==> src/rtl/video_framer_pkg.sv <==
// video_framer_pkg
// Shared definitions for the raster stream transmitter: the pixel width,
// the framer FSM state encoding, and a helper that sizes counters.
package video_framer_pkg;

  localparam int PIXEL_W = 8;

  typedef enum logic [2:0] {
    IDLE,
    FRAME,
    LINE,
    ACTIVE,
    HBLK,
    VBLK
  } framerState_e;

  // Bits needed to hold 0..maxVal; never less than one so that a zero-length
  // blanking parameter still yields a legal vector.
  function automatic int cntWidth(input int maxVal);
    return (maxVal < 1) ? 1 : $clog2(maxVal + 1);
  endfunction

endpackage

==> src/rtl/video_framer_pixel_fifo.sv <==
// pixel_fifo
// Synchronous first-word-fall-through FIFO for raw pixels.
// Ports:
//   Clk, Reset        clock, synchronous active-high reset
//   push, pushData    write request and data (ignored while full)
//   pop               read request (ignored while empty)
//   popData           current head entry, valid while !empty
//   full, empty       occupancy flags
// A word written in cycle n becomes visible at the head in cycle n+1; there
// is no same-cycle bypass from pushData to popData.
module pixel_fifo
  import video_framer_pkg::*;
#(
  parameter int DEPTH = 16
) (
  input  logic               Clk,
  input  logic               Reset,
  input  logic               push,
  input  logic [PIXEL_W-1:0] pushData,
  input  logic               pop,
  output logic [PIXEL_W-1:0] popData,
  output logic               full,
  output logic               empty
);

  localparam int PTR_W = $clog2(DEPTH);
  localparam int CNT_W = $clog2(DEPTH + 1);

  logic [PIXEL_W-1:0] mem [DEPTH];
  logic [PTR_W-1:0]   wrPtr;
  logic [PTR_W-1:0]   rdPtr;
  logic [CNT_W-1:0]   count;
  logic               doPush;
  logic               doPop;

  assign full    = (count == CNT_W'(DEPTH));
  assign empty   = (count == '0);
  assign doPush  = push && !full;
  assign doPop   = pop && !empty;
  assign popData = mem[rdPtr];

  // NOTE: the storage array is deliberately left out of reset; only the
  // pointers and count define what is valid, so clearing every entry would
  // just add reset fan-out for no behavioural gain.
  always_ff @(posedge Clk) begin
    if (doPush) begin
      mem[wrPtr] <= pushData;
    end
  end

  // NOTE: all state updates use non-blocking assignments so every register
  // samples pre-edge values regardless of statement order.
  always_ff @(posedge Clk) begin
    if (Reset) begin
      wrPtr <= '0;
      rdPtr <= '0;
      count <= '0;
    end else begin
      // DEPTH is a power of two, so the pointers wrap naturally.
      if (doPush) wrPtr <= wrPtr + 1'b1;
      if (doPop)  rdPtr <= rdPtr + 1'b1;
      case ({doPush, doPop})
        2'b10:   count <= count + 1'b1;
        2'b01:   count <= count - 1'b1;
        default: count <= count;
      endcase
    end
  end

endmodule

==> src/rtl/video_framer.sv <==
// video_framer
// Raster stream transmitter: buffers raw pixels from a valid/ready input and
// replays them as a Pixel/Frame/Line stream with horizontal and vertical
// blanking. Raster timing is free-running once a frame starts; an empty FIFO
// during an active slot emits 0 and latches Underrun.
// Ports:
//   Clk, Reset   clock, synchronous active-high reset
//   Enable       permits a new frame to start (looked at only in IDLE)
//   InData       pixel to buffer
//   InValid      InData valid
//   InReady      buffer can accept (transfer on InValid && InReady)
//   PixelOut     raster pixel, 0 outside the active region
//   FrameOut     one-cycle frame-start strobe
//   LineOut      one-cycle line-start strobe
//   Busy         frame in progress
//   Underrun     sticky: an active slot found the buffer empty
// All raster outputs are registered from the current state, so they trail
// the FSM by one cycle.
module video_framer
  import video_framer_pkg::*;
#(
  parameter int WIDTH      = 64,
  parameter int HEIGHT     = 48,
  parameter int HBLANK     = 4,
  parameter int VBLANK     = 8,
  parameter int FIFO_DEPTH = 16
) (
  input  logic               Clk,
  input  logic               Reset,
  input  logic               Enable,
  input  logic [PIXEL_W-1:0] InData,
  input  logic               InValid,
  output logic               InReady,
  output logic [PIXEL_W-1:0] PixelOut,
  output logic               FrameOut,
  output logic               LineOut,
  output logic               Busy,
  output logic               Underrun
);

  localparam int BLANK_MAX = (HBLANK > VBLANK) ? HBLANK : VBLANK;
  localparam int PIX_W     = cntWidth(WIDTH);
  localparam int LINE_W    = cntWidth(HEIGHT);
  localparam int BLANK_W   = cntWidth(BLANK_MAX);

  framerState_e       state;
  logic [PIX_W-1:0]   pixCnt;
  logic [LINE_W-1:0]  lineCnt;
  logic [BLANK_W-1:0] blankCnt;

  logic [PIXEL_W-1:0] fifoData;
  logic               fifoFull;
  logic               fifoEmpty;
  logic               activeSlot;

  assign activeSlot = (state == ACTIVE);
  assign InReady    = !fifoFull;

  pixel_fifo #(
    .DEPTH(FIFO_DEPTH)
  ) u_fifo (
    .Clk     (Clk),
    .Reset   (Reset),
    .push    (InValid),
    .pushData(InData),
    .pop     (activeSlot),
    .popData (fifoData),
    .full    (fifoFull),
    .empty   (fifoEmpty)
  );

  // Where to go once a line (including its horizontal blanking) is done.
  // linesDone is the count before this line is added.
  function automatic framerState_e nextAfterLine(input logic [LINE_W-1:0] linesDone);
    framerState_e nxt;
    nxt = LINE;
    if (int'(linesDone) + 1 == HEIGHT) begin
      if (VBLANK > 0) nxt = VBLK;
      else            nxt = IDLE;
    end
    return nxt;
  endfunction

  always_ff @(posedge Clk) begin
    if (Reset) begin
      state    <= IDLE;
      pixCnt   <= '0;
      lineCnt  <= '0;
      blankCnt <= '0;
      PixelOut <= '0;
      FrameOut <= 1'b0;
      LineOut  <= 1'b0;
      Busy     <= 1'b0;
      Underrun <= 1'b0;
    end else begin
      FrameOut <= (state == FRAME);
      LineOut  <= (state == LINE);
      Busy     <= (state != IDLE);
      PixelOut <= (activeSlot && !fifoEmpty) ? fifoData : '0;
      // Timing never stalls on a starved slot; the gap is only flagged.
      if (activeSlot && fifoEmpty) Underrun <= 1'b1;

      case (state)
        IDLE: begin
          if (Enable && !fifoEmpty) state <= FRAME;
        end

        FRAME: begin
          lineCnt <= '0;
          state   <= LINE;
        end

        LINE: begin
          pixCnt <= '0;
          state  <= ACTIVE;
        end

        ACTIVE: begin
          pixCnt <= pixCnt + 1'b1;
          if (int'(pixCnt) == WIDTH - 1) begin
            blankCnt <= '0;
            if (HBLANK > 0) begin
              state <= HBLK;
            end else begin
              lineCnt <= lineCnt + 1'b1;
              state   <= nextAfterLine(lineCnt);
            end
          end
        end

        HBLK: begin
          if (int'(blankCnt) == HBLANK - 1) begin
            blankCnt <= '0;
            lineCnt  <= lineCnt + 1'b1;
            state    <= nextAfterLine(lineCnt);
          end else begin
            blankCnt <= blankCnt + 1'b1;
          end
        end

        VBLK: begin
          if (int'(blankCnt) == VBLANK - 1) state <= IDLE;
          else                              blankCnt <= blankCnt + 1'b1;
        end

        default: state <= IDLE;
      endcase
    end
  end

endmodule

==> config.mk <==
export PLATFORM = asap7
export DESIGN_NAME = video_framer
export DESIGN_NICKNAME = d
export VERILOG_FILES = /design/src/rtl/video_framer_pkg.sv /design/src/rtl/video_framer_pixel_fifo.sv /design/src/rtl/video_framer.sv
export SDC_FILE = /design/constraint.sdc
export NUM_CORES = 1
export LEC_CHECK = 0
export BUFFER_PORTS_ARGS = -buffer_cell BUFx3_ASAP7_75t_R
export CORE_MARGIN = 1.5
export CORE_UTILIZATION = 28
export CORNER = TC
export CTS_CLUSTER_SIZE = 8
export DETAILED_ROUTE_END_ITERATION = 10
export PLACE_DENSITY = 0.47
export SLEW_MARGIN = 20
export SYNTH_ARGS = -nofsm -noshare
export SYNTH_HDL_FRONTEND = slang
export SYNTH_HIERARCHICAL = 1
export SYNTH_MINIMUM_KEEP_SIZE = 0
export SYNTH_SLANG_ARGS = --single-unit
==> constraint.sdc <==
# times in ps, capacitances in fF
create_clock -name Clk -period 969 [get_ports Clk]
set_clock_uncertainty 10 [all_clocks]
set_input_delay 193.8 -clock Clk [delete_from_list [all_inputs] [get_ports Clk]]
set_output_delay 193.8 -clock Clk [all_outputs]
set_load 1 [all_outputs]
==> results of run 1 <==
final cells by class:
| class | instances | area, um2 |
|---|---|---|
| Inverter | 110 | 4.94 |
| Tap cell | 154 | 4.49 |
| Sequential cell | 177 | 51.7 |
| Fill cell | 2033 | 306 |
| Clock inverter | 8 | 1.27 |
| Timing Repair Buffer | 26 | 2.27 |
| Multi-Input combinational cell | 624 | 60.7 |
| Clock buffer | 24 | 5.32 |
per-stage QoR:
stage	utilization	hold WS [ps]	setup WS (ps)	power (uW)	cell area [um2]
after floorplan	-	43.6	517	447	124
after global placement	0.284	48.5	480	458	124
after detailed placement	0.284	48.8	472	457	124
after CTS	0.299	45.1	468	664	131
after global routing	0.299	47.1	448	681	131
final	0.299	43.6	471	659	131
flip-flops by register name, indices dropped and copies added (netlist names), named ones only:
signal / cells
u_fifo/mem: 128
PixelOut: 8
pixCnt: 7
lineCnt: 6
u_fifo/count: 5
blankCnt: 4
u_fifo/rdPtr: 4
u_fifo/wrPtr: 4
state: 3
Busy: 1
FrameOut: 1
LineOut: 1
Underrun: 1
cell usage after synthesis (all sizes together), types with 3 or more instances:
library cell  number  area, um2
DFFHQN           177       51.6
AND4              11       1.14
OA211             65       7.58
AOI21             13       1.52
OAI21             14       1.63
AND5               4      0.642
AND3              26       2.27
NAND2             81       7.09
NOR2             124       10.9
AO21             147       13.1
BUF               72       7.09
OA21              41       4.18
INV              110       4.94
OR5                3      0.365
OR2               13       1.14
XNOR2              6      0.962
AND2              30       2.80
OR3               28       2.46
OR4                5      0.510
path summary, 6_finish.rpt:
| check | startpoint | to | slack, ps | cells after the start |
|---|---|---|---|---|
| worst min-delay path | u_fifo/rdPtr[2]$_SDFFE_PP0P_ | flip-flop | 44 | 1 |
| worst min register to register | u_fifo/rdPtr[2]$_SDFFE_PP0P_ | flip-flop | 44 | 1 |
| worst max register to register | state[1]$_SDFFE_PP0P_ | u_fifo/count[3]$_SDFFE_PP0P_ | 471 | 13 |
| worst max-delay path | state[1]$_SDFFE_PP0P_ | u_fifo/count[3]$_SDFFE_PP0P_ | 471 | 13 |
power by group:
group	switching (uW)	internal, uW	total, uW
logic	67.1	84.0	151
registers	29.1	269	298
clock network	89.7	121	210
total	186	473	659
kinds of logic after synthesis:
kind of cell | after synthesis | synth area share
XOR/XNOR | 8 | 0.0103
buffers and inverters | 182 | 0.0968
AND/OR/NAND/NOR | 327 | 0.240
flip-flops | 177 | 0.415
adder cells (fa/ha/maj) | 2 | 0.00328
AO/OA/AOI/OAI | 287 | 0.235
per-layer routing:
metal | vias to the layer above | track usage
M6 | 0 | 0
M7 | - | 0
M4 | 24 | 0.0157
M5 | 0 | 0.00921
M3 | 209 | 0.0921
M2 | 4212 | 0.129
M1 | 3191 | -
worst max-delay path: stages, from the launching register on:
cell and delay, ps:
DFFHQNx1 88, OR3x2 63, INVx5 19, INVx1 21
AO21x1 42, AOI21x1 33, FAx1 29, INVx1 22
FAx1 37, NAND2x1 22, OA221x2 25, AO31x2 24
XNOR2x2 34, AND2x2 19
==> metrics.md, run 1 <==
| Metric | Value |
|---|---|
| Run status | finished clean |
| CP arrival | 569 ps |
| Leakage | 0.118 uW |
| Wl on M2 | 1170 um |
| Max cap viols | 0 |
| DRC errors left | 0 |
| M4 routed WL | 110 um |
| Period minus WS final | 498 ps |
| Die ar. | 579 um2 |
| Die width | 24.1 um |
| Syn_nets | 997 |
| Top_reg_cell synth | DFFHQNx1 |
| Peak Freq | 2.01 GHz |
| Cell variety after synth | 42 |
| Largest net degree at the start of global routing | 56 |
| Count of hold-fix buffers inserted at cts | 0 |
| Starting Density | 0.285 |
| Top sig layer | M5 |
| Crit Path Category | reg -> reg |
| Detail Route M3 WL | 1080 um |
| Commonest non-fill, non-tap cell in the layout | DFFHQNx1 |
| Mean area per synthesized cell | 0.126 um2 |
| Required time of the critical path | 1039 ps |
| Final hold vios | 0 |
| Pwr Density | 5050 nW/um2 |
| Core Area | 437 um2 |
| Half-perimeter wire length after placement | 1510 um |
| Worst-path fanout max | 12 |
| Die Y | 24.1 um |
| Seq/Total Area, Yosys | 0.415 |
| Core Rows | 77 |
| PortBufs | 24 |
| Highest-count cells in the layout ignoring fill and taps | 175 x DFFHQNx1, 132 x AO21x1, 123 x NOR2x1 |
| Clk sinks | 177 |
| GRT overflow | 0 |
| Cell count after synthesis | 983 |
| Drt wl/cell | 2.13 um |
| Startpoint Class | flip-flop |
| Measured slew at the worst slew-check pin | 198 ps |
| Via count | 7,636 |
| Post-CTS Setup Bufs | 0 |
| Antenna Nets Post-Route | 0 |
| #FFs+latches synth | 177 |
| Worst slew margin | 0.383 |
| Post-CTS sizing | 0 |
| Netlist Area Pre-Place | 124 um2 |
| H-tree Lvls | 4 |
| GRT Util Overall | 0.0503 |
| Final #Nets | 970 |
| I/O Pins | 25 |
| Gpl congestion | 0.527 |
| Initial DRC count | 138 |
| CTS clock-pin slew for the worst setup and hold paths | 18 ps |
| Final setup TNS | 0 ps |
| Share of post-route cells with drive strength above 1 | 0.252 |
| Area Overhead vs Synth | 5.08% |
| Max-slew violations | 0 |
| CTS tree | built |
| Num CTS Buffers | 17 |
| Yosys Warn Count | 33 |
| ANT cells | 0 |
| Peak VDD IR | 1.39 mV |
| Root Buffer | BUFx4 |
| Ys async rst share | 0 |
| Setup-failing EPs final | 0 |
| Tcrit/Tclk final | 0.514 |
| Global-route wire length before repair | 3690 um |
| Post-Route WL | 2400 um |
| # placed instances | 1,091 |
| Vias/cell | 6.80 |
| Unrepaired setup endpoints after global routing | no |
| Clock buffer depth | 2 |
| Clock latency at the later pin of the worst-skew pair | 92 ps |
| Final Non-Filler Cells | 1,123 |
| Drt first pass iters | 4 |
| Crit end category | flip-flop |
| Vias in the first global route | 6,838 |
| Class of the worst hold path | reg -> reg |
No activity file was read; power rests on OpenSTA's default activity.
==> run 2, diff against run 1 <==
- PLACE_DENSITY: 0.47 -> 0.49
- clock period: 969 -> 410 ps (I/O delays scaled with it)
==> metrics.md, run 2 (same netlist as run 1, synthesis figures left out) <==
| Metric | Value |
|---|---|
| Run status | finished clean |
| Post-CTS Setup Bufs | 0 (unchanged) |
| Setup-failing EPs final | 0 (unchanged) |
| Tcrit/Tclk final | 0.983 (+0.469) |
| Share of post-route cells with drive strength above 1 | 0.275 (+0.0230) |
| Most flops, register | u_fifo/mem |
| CTS clock-pin slew for the worst setup and hold paths | 20 ps (+2 ps) |
| Worst-path fanout max | 4 (-8) |
| Place WS | 8.43 ps (-463 ps) |
| Startpoint Class | flip-flop |
| Drt first pass iters | 4 (unchanged) |
| DRC errors left | 0 (unchanged) |
| ANT cells | 0 (unchanged) |
| Antenna Nets Post-Route | 0 (unchanged) |
| Pwr Density | 11,900 nW/um2 (+140%) |
| M4 routed WL | 103 um (-6.4%) |
| Global-route wire length before repair | 3710 um (+0.49%) |
| Final hold vios | 0 (unchanged) |
| PortBufs | 24 (unchanged) |
| Detail Route M3 WL | 1110 um (+2.4%) |
| Wl on M2 | 1160 um (-1.4%) |
| Drt wl/cell | 2.09 um (-1.9%) |
| Measured slew at the worst slew-check pin | 157 ps (-40.3 ps) |
| Core Rows | 77 (unchanged) |
| Worst slew margin | 0.509 (+0.126) |
| Initial DRC count | 160 (+16%) |
| Peak VDD IR | 2.72 mV (+95%) |
| Clk sinks | 177 (unchanged) |
| GRT overflow | 0 (unchanged) |
| Final Util | 0.306 (+0.00644) |
| Via count | 7,792 (+2.0%) |
| Max-slew violations | 0 (unchanged) |
| Peak Freq | 2.48 GHz (+24%) |
| Crit Path Category | reg -> reg |
| Max cap viols | 0 (unchanged) |
| Final setup TNS | 0 ps (unchanged) |
| # placed instances | 1,118 (+2.5%) |
| Die Y | 24.1 um (unchanged) |
| Design Area, Final | 133 um2 (+2.2%) |
| Vias in the first global route | 7,063 (+3.3%) |
| Period minus WS final | 403 ps (-95.1 ps) |
| Gpl congestion | 0.526 (-0.19%) |
| Crit end category | flip-flop |
| Cell Area, Placed | 127 um2 (+2.0%) |
| Half-perimeter wire length after placement | 1510 um (about the same) |
| Highest-count cells in the layout ignoring fill and taps | 175 x DFFHQNx1, 131 x AO21x1, 123 x NOR2x1 |
| Post-Route WL | 2410 um (+0.54%) |
| Starting Density | 0.285 (unchanged) |
| Max FFs per register | 128 (unchanged) |
| Area Overhead vs Synth | 7.34% |
| Unrepaired setup endpoints after global routing | yes |
| CTS tree | built |
| Die ar. | 579 um2 (unchanged) |
| Final #Nets | 998 (+2.9%) |
| Top Registers | u_fifo/mem (128), PixelOut (8), pixCnt (7) |
| Clock latency at the later pin of the worst-skew pair | 90 ps (-2 ps) |
| Num CTS Buffers | 17 (unchanged) |
| Vias/cell | 6.77 (-0.44%) |
| I/O Pins | 25 (unchanged) |
| Largest net degree at the start of global routing | 103 (+84%) |
| CP arrival | 472 ps (-97 ps) |
| Required time of the critical path | 478 ps (-561 ps) |
| Leakage | 0.124 uW (+5.1%) |
| Commonest non-fill, non-tap cell in the layout | DFFHQNx1 |
| Core Area | 437 um2 (unchanged) |
| Class of the worst hold path | in -> reg |
| Final Non-Filler Cells | 1,151 (+2.5%) |
| Worst setup margin | 6.85 ps (-464 ps) |
| GRT Util Overall | 0.0502 (about the same) |
| Clock buffer depth | 2 (unchanged) |
| Root Buffer | BUFx4 |
| Die width | 24.1 um (unchanged) |
| H-tree Lvls | 4 (unchanged) |
==> run 2: layout make-up <==
class	instances	area, um2
timing repair buffer	54	4.83
sequential	177	51.7
inverter	110	4.97
clock inverter	8	1.30
clock buffer	24	5.51
fill	1990	303
tap	154	4.49
multi-input combinational	624	60.7
==> run 2: layer usage <==
layer  part of all wire  GRT usage  vias to the layer above
M1                    -          -                     3247
M2                 0.48      0.125                     4321
M3                 0.46     0.0953                      189
M4                0.043     0.0142                       35
M5                0.016     0.0113                        0
M6                    0          0                        0
M7                    0          0                        -
==> run 2: worst paths after layout <==
path / cells past startpoint / start / to / slack [ps]
setup reg to reg: 14 / state[2]$_SDFFE_PP0P_ / u_fifo/count[3]$_SDFFE_PP0P_ / 7
hold / removal: 3 / Reset / pixCnt[5]$_SDFFE_PP0P_ / 20
setup / recovery: 14 / state[2]$_SDFFE_PP0P_ / u_fifo/count[3]$_SDFFE_PP0P_ / 7
hold reg to reg: 1 / u_fifo/rdPtr[2]$_SDFFE_PP0P_ / flip-flop / 42
==> run 2: timing repair <==
action	4_1_cts	5_1_grt
setup endpoints to repair	0	1
hold buffers	1	0
endpoints found under the hold margin	2	0
gates resized for setup	0	1
==> run 2: power breakdown <==
group	total, uW	switching, uW	internal, uW
Combinational	387	176	211
Clock	511	214	297
Sequential	689	54.5	635
Total	1590	444	1140
==> run 2: stage by stage <==
step                      power, uW  hold slack, ps
after floorplan                1060            43.6
after global placement         1100            45.9
after detailed placement       1100            46.4
after CTS                      1600            14.0
after global routing           1640            13.5
final                          1590            20.0
==> run 2: worst max-delay path: stages, from the launching register on <==
cell      delay [ps]
DFFHQNx1          62
INVx3             10
OR3x2             41
INVx5             10
INVx3              6
AO21x2            27
AOI21x1           21
FAx1              25
INVx1             23
FAx1              36
NAND2x1           22
OA221x2           25
AO31x2            24
XNOR2x2           34
AND2x2            18
